File: config.mk
export PLATFORM = asap7
export DESIGN_NAME = sc_random_lfsr
export DESIGN_NICKNAME = d
export VERILOG_FILES = /design/src/rtl/sc_random_pkg.sv /design/src/rtl/sc_random_lfsr_core.sv /design/src/rtl/sc_random_lfsr.sv
export SDC_FILE = /design/constraint.sdc
export NUM_CORES = 1
export LEC_CHECK = 0
export BUFFER_PORTS_ARGS = -buffer_cell BUFx2_ASAP7_75t_R
export CAP_MARGIN = 10
export CORE_AREA = 1.5 1.5 8.8 9
export CORNER = TC
export DETAILED_ROUTE_END_ITERATION = 8
export DIE_AREA = 0 0 10.3 10.5
export PLACE_DENSITY_LB_ADDON = 0.15
export SYNTH_ARGS = -nofsm -noshare
export SYNTH_HDL_FRONTEND = slang
export SYNTH_SLANG_ARGS = --single-unit
File: constraint.sdc
# times in ps, capacitances in fF
create_clock -name SC_RANDOM_CLOCK_50 -period 560 [get_ports SC_RANDOM_CLOCK_50]
set_input_delay 112 -clock SC_RANDOM_CLOCK_50 [delete_from_list [all_inputs] [get_ports SC_RANDOM_CLOCK_50]]
set_output_delay 112 -clock SC_RANDOM_CLOCK_50 [all_outputs]
set_load 0.5 [all_outputs]
File: src/rtl/sc_random_pkg.sv
// rtl/sc_random_pkg.sv - shared types and constants for the bounded random generator
package sc_random_pkg;

    typedef enum logic [1:0] {
        ST_IDLE  = 2'd0,
        ST_SHIFT = 2'd1,
        ST_CHECK = 2'd2,
        ST_DONE  = 2'd3
    } scState_t;

    // Width of the rejection-retry counter; bounds MAXTRIES to 255.
    localparam int TRIES_W = 8;

    // Maximal-length Fibonacci tap masks (bit i = reg[i] feeds the XOR).
    function automatic logic [31:0] maxLenTaps(input int width);
        case (width)
            4:       return 32'h0000_000C;
            5:       return 32'h0000_0014;
            6:       return 32'h0000_0030;
            7:       return 32'h0000_0060;
            8:       return 32'h0000_00B8;
            9:       return 32'h0000_0110;
            10:      return 32'h0000_0240;
            11:      return 32'h0000_0500;
            12:      return 32'h0000_0829;
            13:      return 32'h0000_100D;
            14:      return 32'h0000_2015;
            15:      return 32'h0000_6000;
            16:      return 32'h0000_D008;
            17:      return 32'h0001_2000;
            18:      return 32'h0002_0400;
            19:      return 32'h0004_0023;
            20:      return 32'h0009_0000;
            21:      return 32'h0014_0000;
            22:      return 32'h0030_0000;
            23:      return 32'h0042_0000;
            24:      return 32'h00E1_0000;
            25:      return 32'h0120_0000;
            26:      return 32'h0200_0023;
            27:      return 32'h0400_0013;
            28:      return 32'h0900_0000;
            29:      return 32'h1400_0000;
            30:      return 32'h2000_0029;
            31:      return 32'h4800_0000;
            32:      return 32'h8020_0003;
            default: return 32'h0000_0000;
        endcase
    endfunction

endpackage

File: src/rtl/sc_random_lfsr_core.sv
// rtl/sc_random_lfsr_core.sv - Fibonacci LFSR register with seed load and lock-up guard
module sc_random_lfsr_core
    import sc_random_pkg::*;
#(
    parameter int                   DATAWIDTH = 8,
    parameter logic [DATAWIDTH-1:0] TAP_MASK  = 8'hB8,
    parameter logic [DATAWIDTH-1:0] SEED      = DATAWIDTH'(1)
) (
    input  logic                 clk50,
    input  logic                 resetLow,
    input  logic                 shiftEn,
    input  logic                 loadEn,
    input  logic [DATAWIDTH-1:0] loadValue,
    output logic [DATAWIDTH-1:0] lfsrState
);

    logic [DATAWIDTH-1:0] nxtRaw;
    logic [DATAWIDTH-1:0] nxtSafe;
    logic [DATAWIDTH-1:0] loadSafe;

    // An all-zero state would lock the LFSR forever, so zero is replaced by SEED.
    assign nxtRaw   = {lfsrState[DATAWIDTH-2:0], ^(lfsrState & TAP_MASK)};
    assign nxtSafe  = (nxtRaw == '0) ? SEED : nxtRaw;
    assign loadSafe = (loadValue == '0) ? SEED : loadValue;

    // Seed load has priority; otherwise advance only when the FSM asks.
    always_ff @(posedge clk50 or negedge resetLow) begin
        if (!resetLow) begin
            lfsrState <= SEED;
        end else if (loadEn) begin
            lfsrState <= loadSafe;
        end else if (shiftEn) begin
            lfsrState <= nxtSafe;
        end
    end

endmodule

File: src/rtl/sc_random_lfsr.sv
// rtl/sc_random_lfsr.sv - request/valid random generator with range rejection sampling
module sc_random_lfsr
    import sc_random_pkg::*;
#(
    parameter int                   DATAWIDTH = 8,
    parameter logic [DATAWIDTH-1:0] TAP_MASK  = 8'hB8,
    parameter logic [DATAWIDTH-1:0] SEED      = DATAWIDTH'(1),
    parameter int                   STEPS     = 1,
    parameter int                   MAXTRIES  = 8
) (
    input  logic                 SC_RANDOM_CLOCK_50,
    input  logic                 SC_RANDOM_RESET_InLow,
    input  logic                 SC_RANDOM_req_In,
    input  logic [DATAWIDTH-1:0] SC_RANDOM_range_InBUS,
    input  logic                 SC_RANDOM_seedLoad_In,
    input  logic [DATAWIDTH-1:0] SC_RANDOM_seed_InBUS,
    output logic [DATAWIDTH-1:0] SC_RANDOM_data_OutBUS,
    output logic                 SC_RANDOM_valid_Out,
    output logic                 SC_RANDOM_busy_Out,
    output logic                 SC_RANDOM_fallback_Out,
    output logic [DATAWIDTH-1:0] SC_RANDOM_state_OutBUS
);

    localparam int                 CNT_W     = $clog2(DATAWIDTH);
    localparam logic [CNT_W-1:0]   STEP_LAST = CNT_W'(STEPS - 1);
    localparam logic [TRIES_W-1:0] TRY_LAST  = TRIES_W'(MAXTRIES - 1);

    scState_t             state;
    logic [CNT_W-1:0]     cnt;
    logic [TRIES_W-1:0]   tries;
    logic [DATAWIDTH-1:0] rangeLatch;
    logic [DATAWIDTH-1:0] lfsrValue;
    logic                 loadEn;
    logic                 shiftEn;

    assign loadEn  = (state == ST_IDLE) && SC_RANDOM_seedLoad_In;
    assign shiftEn = (state == ST_SHIFT);

    sc_random_lfsr_core #(
        .DATAWIDTH (DATAWIDTH),
        .TAP_MASK  (TAP_MASK),
        .SEED      (SEED)
    ) u_core (
        .clk50     (SC_RANDOM_CLOCK_50),
        .resetLow  (SC_RANDOM_RESET_InLow),
        .shiftEn   (shiftEn),
        .loadEn    (loadEn),
        .loadValue (SC_RANDOM_seed_InBUS),
        .lfsrState (lfsrValue)
    );

    assign SC_RANDOM_busy_Out     = (state != ST_IDLE);
    assign SC_RANDOM_state_OutBUS = lfsrValue;

    // Draw sequencer: shift STEPS times, then accept, retry or fall back to zero.
    always_ff @(posedge SC_RANDOM_CLOCK_50 or negedge SC_RANDOM_RESET_InLow) begin
        if (!SC_RANDOM_RESET_InLow) begin
            state                  <= ST_IDLE;
            cnt                    <= '0;
            tries                  <= '0;
            rangeLatch             <= '0;
            SC_RANDOM_data_OutBUS  <= '0;
            SC_RANDOM_valid_Out    <= 1'b0;
            SC_RANDOM_fallback_Out <= 1'b0;
        end else begin
            SC_RANDOM_valid_Out <= 1'b0;
            case (state)
                ST_IDLE: begin
                    // A simultaneous seed load wins and the request is dropped.
                    if (!SC_RANDOM_seedLoad_In && SC_RANDOM_req_In) begin
                        rangeLatch             <= SC_RANDOM_range_InBUS;
                        cnt                    <= STEP_LAST;
                        tries                  <= '0;
                        SC_RANDOM_fallback_Out <= 1'b0;
                        state                  <= ST_SHIFT;
                    end
                end
                ST_SHIFT: begin
                    if (cnt == '0) begin
                        state <= ST_CHECK;
                    end else begin
                        cnt <= cnt - 1'b1;
                    end
                end
                ST_CHECK: begin
                    if ((rangeLatch == '0) || (lfsrValue < rangeLatch)) begin
                        SC_RANDOM_data_OutBUS <= lfsrValue;
                        SC_RANDOM_valid_Out   <= 1'b1;
                        state                 <= ST_DONE;
                    end else if (tries == TRY_LAST) begin
                        SC_RANDOM_data_OutBUS  <= '0;
                        SC_RANDOM_fallback_Out <= 1'b1;
                        SC_RANDOM_valid_Out    <= 1'b1;
                        state                  <= ST_DONE;
                    end else begin
                        tries <= tries + 1'b1;
                        cnt   <= STEP_LAST;
                        state <= ST_SHIFT;
                    end
                end
                ST_DONE: begin
                    state <= ST_IDLE;
                end
                default: begin
                    state <= ST_IDLE;
                end
            endcase
        end
    end

endmodule

* Word-level counts from Yosys, hierarchy flattened
Cells that the tools add are included.
** Word-level totals
- Input port bits :: 20
- Output and inout port bits :: 19
- Logic and storage cells :: 69
- Register bits after elaboration :: 39
** Cells by class
- $add $sub $neg :: 2
- Order comparisons :: 1
- Reductions and logical operators :: 21
- Equality and inequality tests :: 10
- Muxes and demuxes :: 27
** Operators by type and width (count)
- 8-bit 2-to-1 mux :: 9
- 8-bit logical NOT :: 3
- 8-bit one-hot mux with 2 select lines :: 1
- 3-bit 2-to-1 mux :: 4
- 3-bit one-hot mux with 3 select lines :: 1
- 8-bit by 1-bit adder with 8-bit output (second input constant) :: 1
- 8-bit by 3-bit == test with 1-bit output (second input constant) :: 1
- 8-bit < comparator :: 1
- 2-bit 2-to-1 mux :: 4
- 2-bit inequality test (second input constant) :: 4
- 2-bit one-hot mux with 4 select lines :: 1
- 4-bit AND reduction :: 2
- 2-bit nonzero test :: 4
- 8-bit XOR reduction :: 1
- 1-bit 2-to-1 mux :: 6
- 2-bit AND reduction :: 3
- 5-bit AND reduction :: 1
- 2-bit == test (second input constant) :: 2
- 2-bit by 1-bit inequality test with 1-bit output (second input constant) :: 2
- 3-bit logical NOT :: 1
- 3-bit nonzero test :: 1
- 3-bit by 1-bit subtractor with 3-bit output (second input constant) :: 1
- 2-bit by 1-bit == test with 1-bit output (second input constant) :: 1
- 1-bit logical AND :: 2
- other kinds (4) :: 4

* Longest topological paths before layout
Gate-level depths: netlist of the first run.
- Depth after elaboration :: 5
- Depth in mapped cells :: 8
- Gate-level depth less buffers :: 8

* Hierarchy
From an unflattened synthesis of the first run, not the netlist that was laid out.
** Second synthesis, totals
- Cell total of the unflattened synthesis :: 229
- Area, all modules :: 32.207 um2
** By module, submodules not included
- sc_random_lfsr :: area each 24.757 um2, times used 1, sequential area each 11.751 um2, cells each 175
- sc_random_lfsr_core :: area each 7.450 um2, times used 1, sequential area each 3.033 um2, cells each 54

* Worst setup path before layout of the first run
No wires, ideal clock.
- Path kind :: register to register
- Start point :: reg rangeLatch[7]
- End point :: reg SC_RANDOM_data_OutBUS[3]
- Path buffers :: 1
- Data arrival time :: 321.9 ps
- Required time :: 540.0 ps
- Slack :: 218.1 ps
- Library setup time :: 20.0 ps
- Cell stages (with the launch flop) :: 9
- Clock period less this slack :: 341.9 ps
- Cells stage by stage :: DFFASRHQNx1 XNOR2x1 OA211x2 OA211x2 OA211x2 OAI21x1 BUFx3 OA211x2 AO21x1
** On the way
- Cells in the longest elaborated chain, start to end :: 4
- Elaborated cells between the ends (all ways) :: 6
- Those cells by class :: order compare: 1; mux: 1; reduce/logical: 4
** Ends and longest elaborated chain
- start: declaration :: line sc_random_lfsr.sv:31 : logic [DATAWIDTH-1:0] rangeLatch;
- start signal: assignment :: line sc_random_lfsr.sv:71 : rangeLatch <= SC_RANDOM_range_InBUS;
- 8-bit < comparator / 8-bit logical NOT (equally long branches) :: line sc_random_lfsr.sv:86 : if ((rangeLatch == '0) || (lfsrValue < rangeLatch)) begin
- 1-bit logical OR (*) :: line sc_random_lfsr.sv:86
- 2-bit nonzero test (no source line)
- 2-bit AND reduction (no source line)
- end signal: assignment :: line sc_random_lfsr.sv:87 : SC_RANDOM_data_OutBUS <= lfsrValue;
- end: declaration :: line sc_random_lfsr.sv:17 : output logic [DATAWIDTH-1:0] SC_RANDOM_data_OutBUS,
Every way passes the cells marked *; elsewhere a longest branch is shown, timed or not.
A chain may end at the register's enable or synchronous reset.

* Worst setup path in the final report of the first run
- Start point :: reg rangeLatch[7]
- End point :: reg tries[0]
** On the way
- Cells in the longest elaborated chain, start to end :: 4
- Elaborated cells between the ends (all ways) :: 5
- Those cells by class :: order compare: 1; eq/ne: 1; reduce/logical: 3
** Ends and longest elaborated chain
- 8-bit < comparator / 8-bit logical NOT (equally long branches) :: line sc_random_lfsr.sv:86
- 1-bit logical OR (*) :: line sc_random_lfsr.sv:86
- 2-bit inequality test (no source line) (*)
- 4-bit AND reduction (no source line) (*)
- end signal: assignment :: line sc_random_lfsr.sv:96 : tries <= tries + 1'b1;
- end: declaration :: line sc_random_lfsr.sv:30 : logic [TRIES_W-1:0] tries;
Marked as above.

==> flow_summary.toml, run 1 <==
[outcome]
run_status = "completed"

[sta]
max_slew.worst_pin.slew_ps = 181
fmax_mhz = 2540
finalCritPeriodShare_pct = 70.4
rsz0062_at_grt = "no"
max_slew_margin_pct = 43.6
hold_viol = 0
drv_slew = 0
finalClockSkew_ps = 5.49
tns_ps = 0
setup_violations = 0
period_needed_ps = 394

[setup_path]
path_cells = "XNOR2x1 -> OA211x2 -> OA211x2 -> OA211x2 -> OAI21x1 -> AOI21x1 -> INVx2 -> OA22x2"
r2r_setup_slack_ps = 166
endpoint = "tries[0]"
path_depth = 8
ff2ff_path_depth = 8
worstSetupStartpoint = "rangeLatch[7]"
worst-path-buf-inv = 1
crit_top_cell = "OA211x2"
end_kind = "flip-flop"
critical-path-top-delay-family = "compound AO/OA/AOI/OAI gates"
crit_slowest_cell = "DFFASRHQNx1"
critPathLaunchType = "flip-flop"
crit_arrival_ps = 430
critPathKind = "reg -> reg"
cp_max_fo = 19
r2r_end = "tries[0]"
r2r_start = "rangeLatch[7]"
worstPathRequired_ps = 596
crit_path_max_incr_delay_ps = 88

[routing]
drt_iter0_markers = 59
m2_length_um = 228
drt_wl_total_um = 612
wl_m3_um = 295
detail-route-antenna-nets = 0
drt-wirelength-per-cell_um = 1.74
vias = 2369
viasPerCell = 6.75
wl_m4_um = 61
drc = 0
dr.pass1.iters = 4

[finish]
multiInputGateArea_um2 = 14.0
nFillCells = 309
layoutNonFillerInstCount = 351
layout-drive-gt1-share_pct = 26.3
regArea_um2 = 14.8
synthToLayoutAreaGrowth_pct = 19.8
fin_nets = 316
diodes = 0

[global_routing]
grt_use_total_pct = 6.77
grt_pass1_wl_um = 973
grt_start_max_net_pins = 40
grt.overflow.total = 0
grt_pass1_vias = 2084

[placed_design]
portBuffers = 38
hpwl_um = 457
dp.cells = 343
gp_congestion = 0.550

[die]
start_util_pct = 58.8
die_h_um = 10.5
coreArea_um2 = 52.8
fp.dieArea_um2 = 108
die_w_um = 10.3
core.rowCount = 27
boundaryPins = 39

[clocking]
clock_path_buffers = 2
path_clk_slew_ps = 34
cts_buffers = 5
cts_hold_buf = 0
clk_latency_ps = 53
clock_sinks = 39
post_cts_resized = 0
root_buffer = "BUFx2"
cts_tree = "done"
cts_setup_buffers = 0
htree_levels = 2

[synthesis]
async_flop_share_pct = 100
synth_fa_ha_area_share_pct = 0
ys_seq_area_share_pct = 47.7
yosys.area_share.simple_pct = 18.1
synthFlopType = "DFFASRHQNx1"
synth_compound_area_share_pct = 24.7
synth.avg_cell_area_um2 = 0.140
yosysWarnings = 1
synth_comb_area_leader = "compound AO/OA/AOI/OAI gates"
syn_area_um2 = 31.0
synth-xor-area-share_pct = 2.16
syn_inst = 221
yosysUniqueCellTypes = 30
ys_ff_latch = 39

[power_and_ir_drop]
cellLeakagePower_nw = 23.6
p_per_area_mw_per_mm2 = 10500
peakVddDrop_uv = 2950

[min_path]
hold_class = "reg -> reg"

[run]
drv_cap = 0
==> layout by cell type, fill, tap and decap left out, types with 2 or more instances in the layout <==
| cell | count |
|---|---|
| AND2x2 | 4 |
| OR2x2 | 2 |
| AO21x1 | 29 |
| OR3x1 | 12 |
| AND4x1 | 5 |
| AND3x1 | 8 |
| INVx2 | 2 |
| TIEHIx1 | 39 |
| OR4x1 | 4 |
| OA211x2 | 12 |
| DFFASRHQNx1 | 39 |
| NOR2x1 | 18 |
| AO221x1 | 2 |
| OAI21x1 | 2 |
| XNOR2x1 | 2 |
| BUFx2 | 45 |
| OR5x1 | 2 |
| NAND2x1 | 7 |
| AO32x1 | 12 |
| OA21x2 | 7 |
| INVx1 | 33 |
| XNOR2x2 | 2 |
==> kinds of logic after synthesis <==
group                  after synthesis
AO/OA/AOI/OAI                       71
XOR/XNOR                             4
buffers and inverters               44
flip-flops                          39
other                                1
AND/OR/NAND/NOR                     62
==> routing by layer <==
layer,vias to the layer above,GRT usage [%],part of all wire [%]
M7,-,0,0
M6,0,0,0
M5,2,2.16,4.4
M4,28,1.72,10
M3,191,13.8,48
M2,1261,15.2,37
M1,887,-,-
==> flip-flops by register name, indices dropped and copies added (netlist names) <==
register,cells
cnt,3
SC_RANDOM_data_OutBUS,8
tries,8
SC_RANDOM_valid_Out,1
state,2
u_core.lfsrState,8
rangeLatch,8
SC_RANDOM_fallback_Out,1
==> Yosys cell counts (4+ instances only) <==
| master | count | area, µm² |
|---|---|---|
| OA211x2 | 12 | 1.40 |
| NAND2x1 | 7 | 0.612 |
| AND3x1 | 8 | 0.700 |
| OA21x2 | 7 | 0.714 |
| AND2x2 | 4 | 0.350 |
| DFFASRHQNx1 | 39 | 14.8 |
| AND4x1 | 5 | 0.510 |
| INVx1 | 33 | 1.44 |
| AO32x1 | 12 | 1.40 |
| AO21x1 | 29 | 2.54 |
| BUFx2 | 8 | 0.583 |
| OR3x1 | 12 | 1.05 |
| NOR2x1 | 18 | 1.57 |
| OR4x1 | 4 | 0.408 |
==> worst reg2reg max path, stage delays in order, from the launching register on <==
cell         delay [ps]
DFFASRHQNx1          88
XNOR2x1              31
OA211x2              36
OA211x2              35
OA211x2              37
OAI21x1              58
AOI21x1              49
INVx2                20
OA22x2               24
==> power by group <==
group | internal [mW] | switching (mW)
Clock | 0.0200 | 0.0261
Combinational | 0.0971 | 0.101
Sequential | 0.113 | 0.0330
==> cell type report <==
| cell class | count | area share [%] |
|---|---|---|
| multi-input cells | 137 | 37.6 |
| well taps | 54 | 4.24 |
| tie cells | 39 | 4.59 |
| repair buffers | 39 | 7.69 |
| clock buffers | 8 | 1.92 |
| flip-flops and latches | 39 | 39.8 |
| inverters | 35 | 4.20 |
==> stage by stage <==
stage / worst slack, ps / area (µm²) / total power [mW] / util (%) / hold slack (ps)
2_1_floorplan: 218 / 32.7 / 0.309 / - / 65.1
3_3_place_gp: 176 / 36.4 / 0.344 / 69.1 / 67.6
3_5_place_dp: 173 / 36.4 / 0.346 / 69.1 / 69.2
4_1_cts: 168 / 37.1 / 0.391 / 70.4 / 67.1
5_1_grt: 153 / 37.1 / 0.405 / 70.4 / 69.6
6_report: 166 / 37.1 / 0.390 / 70.4 / 66.7
==> worst min-delay path by stage <==
stage / depth (start not counted) / slack (ps) / to / startpoint
6_report: 2 / 67 / cnt[2] / cnt[2]
2_1_floorplan: 2 / 65 / cnt[2] / cnt[2]
5_1_grt: 2 / 70 / SC_RANDOM_data_OutBUS[0] / SC_RANDOM_data_OutBUS[0]
4_1_cts: 2 / 67 / cnt[2] / cnt[2]
3_3_place_gp: 2 / 68 / cnt[2] / cnt[2]
3_5_place_dp: 2 / 69 / cnt[2] / cnt[2]
Power figures use the tool's default switching activity.
==> inputs of run 2 (changes only) <==
--- a/config.mk
+++ b/config.mk
@@ -7,10 +7,10 @@
 export LEC_CHECK = 0
 export BUFFER_PORTS_ARGS = -buffer_cell BUFx2_ASAP7_75t_R
 export CAP_MARGIN = 10
-export CORE_AREA = 1.5 1.5 8.8 9
+export CORE_AREA = 1.5 1.5 9.4 9.6
 export CORNER = TC
 export DETAILED_ROUTE_END_ITERATION = 8
-export DIE_AREA = 0 0 10.3 10.5
+export DIE_AREA = 0 0 10.9 11.1
 export PLACE_DENSITY_LB_ADDON = 0.15
 export SYNTH_ARGS = -nofsm -noshare
 export SYNTH_HDL_FRONTEND = slang
==> constraint.sdc (replaced) <==
# times in ps, capacitances in fF
create_clock -name SC_RANDOM_CLOCK_50 -period 350 [get_ports SC_RANDOM_CLOCK_50]
set_input_delay 70 -clock SC_RANDOM_CLOCK_50 [delete_from_list [all_inputs] [get_ports SC_RANDOM_CLOCK_50]]
set_output_delay 70 -clock SC_RANDOM_CLOCK_50 [all_outputs]
set_load 0.5 [all_outputs]
==> run 2 against run 1 <==
  * Final area up 3.1%
  * Sequential power grew 53%
  * Hold slack lost 42 ps
  * Total power increased by 67%
  * Global-route usage decreased by 0.21 points
  * Clock skew is 0.69 ps lower
  * Count of clock-buffer cells in the layout did not move
  * First-iteration DRC count grew 51%
  * Flip-flop and latch count stayed put
  * Core utilization is 8.4 points lower
  * Register-to-register slack worse by 160 ps
  * Setup slack lost 160 ps
  * Largest cell class unchanged
==> flow_summary.toml, run 2 (synthesis gave the netlist of run 1 again) <==
[power_and_ir_drop]
cellLeakagePower_nw = 25.2
peakVddDrop_uv = 3460
p_per_area_mw_per_mm2 = 17000

[finish]
layoutNonFillerInstCount = 366
final_common_cell = "BUFx2"
fin_nets = 327
multiInputGateArea_um2 = 14.0
final_cell_area_um2 = 38.3
nFillCells = 361
diodes = 0
synthToLayoutAreaGrowth_pct = 23.5
layout_common_cells = "44 x BUFx2, 39 x DFFASRHQNx1, 39 x TIEHIx1, 33 x INVx1, 29 x AO21x1"
layout-drive-gt1-share_pct = 28.9
regArea_um2 = 14.8

[sta]
fmax_mhz = 2930
finalClockSkew_ps = 4.80
max_slew.worst_pin.slew_ps = 117
setup_violations = 0
max_slew_margin_pct = 63.6
rsz0062_at_grt = "no"
drv_slew = 0
finalCritPeriodShare_pct = 97.5
hold_viol = 0
tns_ps = 0
period_needed_ps = 341

[setup_path]
critPathKind = "reg -> reg"
crit_arrival_ps = 377
worstPathRequired_ps = 386
end_kind = "flip-flop"
cp_max_fo = 7
critPathLaunchType = "flip-flop"

[routing]
viasPerCell = 6.52
drt_wl_total_um = 636
drt_iter0_markers = 89
detail-route-antenna-nets = 0
vias = 2387
dr.pass1.iters = 4
drt-wirelength-per-cell_um = 1.74
drc = 0

[die]
start_util_pct = 50.2
coreArea_um2 = 61.7
die_w_um = 10.9
die_h_um = 11.1
fp.dieArea_um2 = 121
core.rowCount = 29
boundaryPins = 39

[clocking]
cts_buffers = 5
clock_path_buffers = 2
post_cts_resized = 0
cts_hold_buf = 0
cts_tree = "done"
cts_setup_buffers = 0
path_clk_slew_ps = 35
htree_levels = 2
clk_latency_ps = 53
clock_sinks = 39
root_buffer = "BUFx2"

[global_routing]
grt_pass1_vias = 2263
grt_pass1_wl_um = 1050
grt.overflow.total = 0
grt_start_max_net_pins = 25
grt_use_total_pct = 6.56

[placed_design]
dp.cells = 358
hpwl_um = 486
placed_area_um2 = 37.5
gp_congestion = 0.529
portBuffers = 38

[outcome]
run_status = "completed"

[min_path]
hold_class = "in -> async"

[run]
drv_cap = 0
[run 2: changes by cell type in the layout (fill, tap and decap cells not counted), sizes merged]
cell,delta
BUF,+11
[run 2: worst max-delay path: stages (launching register included)]
cell and delay (ps):
DFFASRHQNx1 78, XNOR2x1 28, OA211x2 37, OA211x2 35, OA211x2 37, OAI21x1 31
BUFx3 34, OR4x1 19, AO32x1 25
[run 2: routing by layer]
layer / track usage [%] / routed length (µm) / vias to the layer above / share of wire, %
M3: 13.3 / 308 / 153 / 48
M5: 1.82 / 23 / 0 / 3.6
M4: 2.19 / 58 / 22 / 9.1
M1: - / - / 910 / -
M2: 14.5 / 246 / 1302 / 39
M7: 0 / 0 / - / 0
M6: 0 / 0 / 0 / 0
[run 2: final cells by class]
class,instances,share of cell area [%]
Clock buffer,8,2.06
Tie cell,39,4.45
Timing Repair Buffer,50,9.97
Tap cell,58,4.42
Multi-Input combinational cell,137,36.4
Sequential cell,39,38.6
Inverter,35,4.07
[run 2: worst paths after layout]
kind | startpoint | end | slack [ps] | cells after the start
worst max-delay path | u_core.lfsrState[6] | tries[3] | 9 | 8
worst min-delay path | SC_RANDOM_RESET_InLow | tries[6] | 25 | 1
worst max register to register | u_core.lfsrState[6] | tries[3] | 9 | 8
worst min register to register | SC_RANDOM_data_OutBUS[6] | SC_RANDOM_data_OutBUS[6] | 67 | 2
max in group asynchronous | SC_RANDOM_RESET_InLow | u_core.lfsrState[4] | 243 | 2
min in group SC_RANDOM_CLOCK_50 | SC_RANDOM_range_InBUS[4] | rangeLatch[4] | 30 | 2
[run 2: power breakdown]
part / switching (mW) / total, mW / internal (mW)
logic: 0.175 / 0.351 / 0.175
registers: 0.0434 / 0.223 / 0.180
clock network: 0.0422 / 0.0786 / 0.0364
total: 0.261 / 0.653 / 0.392
[run 2: metrics by stage]
step	utilization [%]	hold slack (ps)	total power, mW	setup WS [ps]
after detailed placement	60.8	69.9	0.578	15.6
after floorplan	-	43.3	0.495	8.15
after global routing	62.0	24.2	0.681	3.72
after global placement	60.8	67.6	0.575	18.8
after CTS	62.0	27.6	0.654	11.0
final	62.0	24.6	0.653	8.86
==> inputs of run 3 (changes only) <==
--- a/config.mk
+++ b/config.mk
@@ -5,12 +5,12 @@
 export SDC_FILE = /design/constraint.sdc
 export NUM_CORES = 1
 export LEC_CHECK = 0
-export BUFFER_PORTS_ARGS = -buffer_cell BUFx2_ASAP7_75t_R
 export CAP_MARGIN = 10
-export CORE_AREA = 1.5 1.5 9.4 9.6
+export CORE_AREA = 1.5 1.5 9.1 9.3
 export CORNER = TC
 export DETAILED_ROUTE_END_ITERATION = 8
-export DIE_AREA = 0 0 10.9 11.1
+export DIE_AREA = 0 0 10.6 10.8
+export DONT_BUFFER_PORTS = 1
 export PLACE_DENSITY_LB_ADDON = 0.15
 export SYNTH_ARGS = -nofsm -noshare
 export SYNTH_HDL_FRONTEND = slang
==> run 3 against run 2 <==
  * Count of clock-buffer cells in the layout down 2
  * Combinational power down 9.1%
  * Hold slack worse by 10 ps
  * Global-route usage down 0.055 points
  * Clock power down 19%
  * Final cell count down 11%
  * Via count down 5.6%
  * Core utilization down 0.57 points
  * Wire length down 5.0%
  * Die area down 5.4%
  * Setup slack better by 0.77 ps
  * Total power down 7.1%
  * Critical endpoint is now cnt[1]
==> flow_summary.toml, run 3 (synthesis gave the netlist of run 1 again) <==
[routing]
dr.pass1.iters = 4
m2_length_um = 216
detail-route-antenna-nets = 0
wl_m4_um = 76
drt_wl_total_um = 604
drt-wirelength-per-cell_um = 1.86
viasPerCell = 6.96
drt_iter0_markers = 62
vias = 2254
wl_m3_um = 272
drc = 0

[setup_path]
r2r_setup_slack_ps = 10
crit_arrival_ps = 378
end_kind = "flip-flop"
worstPathRequired_ps = 388
ff2ff_path_depth = 8
critPathLaunchType = "flip-flop"
r2r_start = "u_core.lfsrState[6]"
critPathKind = "reg -> reg"
r2r_end = "cnt[1]"
cp_max_fo = 19

[power_and_ir_drop]
pwr-share-seq_pct = 36.9
p_switching_mw = 0.255
clkPwrFrac_pct = 10.5
peakVddDrop_uv = 4310
p_per_area_mw_per_mm2 = 17300
cellLeakagePower_nw = 21.7
p_comb_share_pct = 52.6
swShare_pct = 42.1
p_int_mw = 0.351

[global_routing]
grt_start_max_net_pins = 40
grt_pass1_vias = 2053
grt_pass1_wl_um = 953
grt.overflow.total = 0
grt_use_total_pct = 6.51

[clocking]
clock_path_buffers = 2
post_cts_resized = 0
cts_setup_buffers = 0
cts_tree = "done"
clk_latency_ps = 54
cts_hold_buf = 1
cts_buffers = 5
path_clk_slew_ps = 38
clock_sinks = 39
htree_levels = 2
root_buffer = "BUFx2"

[finish]
synthToLayoutAreaGrowth_pct = 13.3
final_cell_area_um2 = 35.1
layout-drive-gt1-share_pct = 18.3
regArea_um2 = 14.8
multiInputGateArea_um2 = 14.0
layoutNonFillerInstCount = 324
nFillCells = 326
layout_common_cells = "39 x DFFASRHQNx1, 39 x TIEHIx1, 33 x INVx1, 29 x AO21x1, 18 x NOR2x1"
fin_nets = 287
diodes = 0
utilization_pct = 61.5

[min_path]
hold_path_startpoint = "SC_RANDOM_range_InBUS[2]"
hold_class = "in -> reg"
min_path_cells = 1
hold_path_end = "rangeLatch[2]"

[sta]
max_slew_margin_pct = 47.5
tns_ps = 0
setup_violations = 0
period_needed_ps = 340
fmax_mhz = 2940
holdWs_ps = 14.4
hold_viol = 0
drv_slew = 0
finalCritPeriodShare_pct = 97.2
max_slew.worst_pin.slew_ps = 168
rsz0062_at_grt = "no"
finalClockSkew_ps = 5.74

[run]
drv_cap = 0

[placed_design]
dp.cells = 315
hpwl_um = 458
portBuffers = 0
placed_area_um2 = 34.5
gp_congestion = 0.550

[outcome]
run_status = "completed"

[die]
boundaryPins = 39
die_h_um = 10.8
die_w_um = 10.6
core.rowCount = 28
start_util_pct = 54.3
fp.dieArea_um2 = 114
coreArea_um2 = 57.2
## run 3: changes by cell type in the layout (fill, tap and decap cells not counted)
cell	change
INVx3	+2
BUFx8	-2
BUFx6f	+1
BUFx3	-4
BUFx2	-37
## run 3: critical path, cell delays in order, from the launching register on
cell	delay, ps
DFFASRHQNx1	79
XNOR2x1	28
OA211x2	37
OA211x2	35
OA211x2	37
OAI21x1	15
BUFx6f	25
AO221x1	36
AO32x1	28
## run 3: metal layers
layer | global-route usage (%) | vias up | share of wire, %
M1 | - | 830 | -
M7 | 0 | - | 0
M3 | 12.5 | 161 | 45
M4 | 2.94 | 27 | 13
M2 | 13.7 | 1234 | 36
M5 | 2.73 | 2 | 6.5
M6 | 0 | 0 | 0
## run 3: power by group through the flow
stage / registers, mW / clock network [mW] / logic, mW
floorplan: 0.224 / 0 / 0.270
global placement: 0.227 / 0 / 0.314
finish: 0.224 / 0.0635 / 0.319
CTS: 0.224 / 0.0639 / 0.320
global route: 0.227 / 0.0673 / 0.336
detailed placement: 0.228 / 0 / 0.317
## run 3: cell type report
class,instances,area share (%)
well taps,56,4.65
inverters,35,4.44
tie cells,39,4.85
clock buffers,6,1.24
flip-flops and latches,39,42.1
clock inverters,2,0.415
multi-input cells,137,39.7
repair buffers,10,2.61
## run 3: through the flow
step                      total power [mW]  setup WS [ps]
final                                0.606           9.63
after global routing                 0.630          0.903
after CTS                            0.608           12.9
after detailed placement             0.544           18.3
after global placement               0.541           19.7
after floorplan                      0.495           8.15
## run 3: how the worst max path moves through the flow
stage	to	depth (start not counted)	startpoint	slack, ps
3_5_place_dp	cnt[1]	8	u_core.lfsrState[6]	18
5_1_grt	cnt[1]	8	u_core.lfsrState[6]	0.9
3_3_place_gp	cnt[1]	8	u_core.lfsrState[6]	20
6_report	cnt[1]	8	u_core.lfsrState[6]	10
4_1_cts	cnt[1]	8	u_core.lfsrState[6]	13
2_1_floorplan	SC_RANDOM_data_OutBUS[3]	8	rangeLatch[7]	8
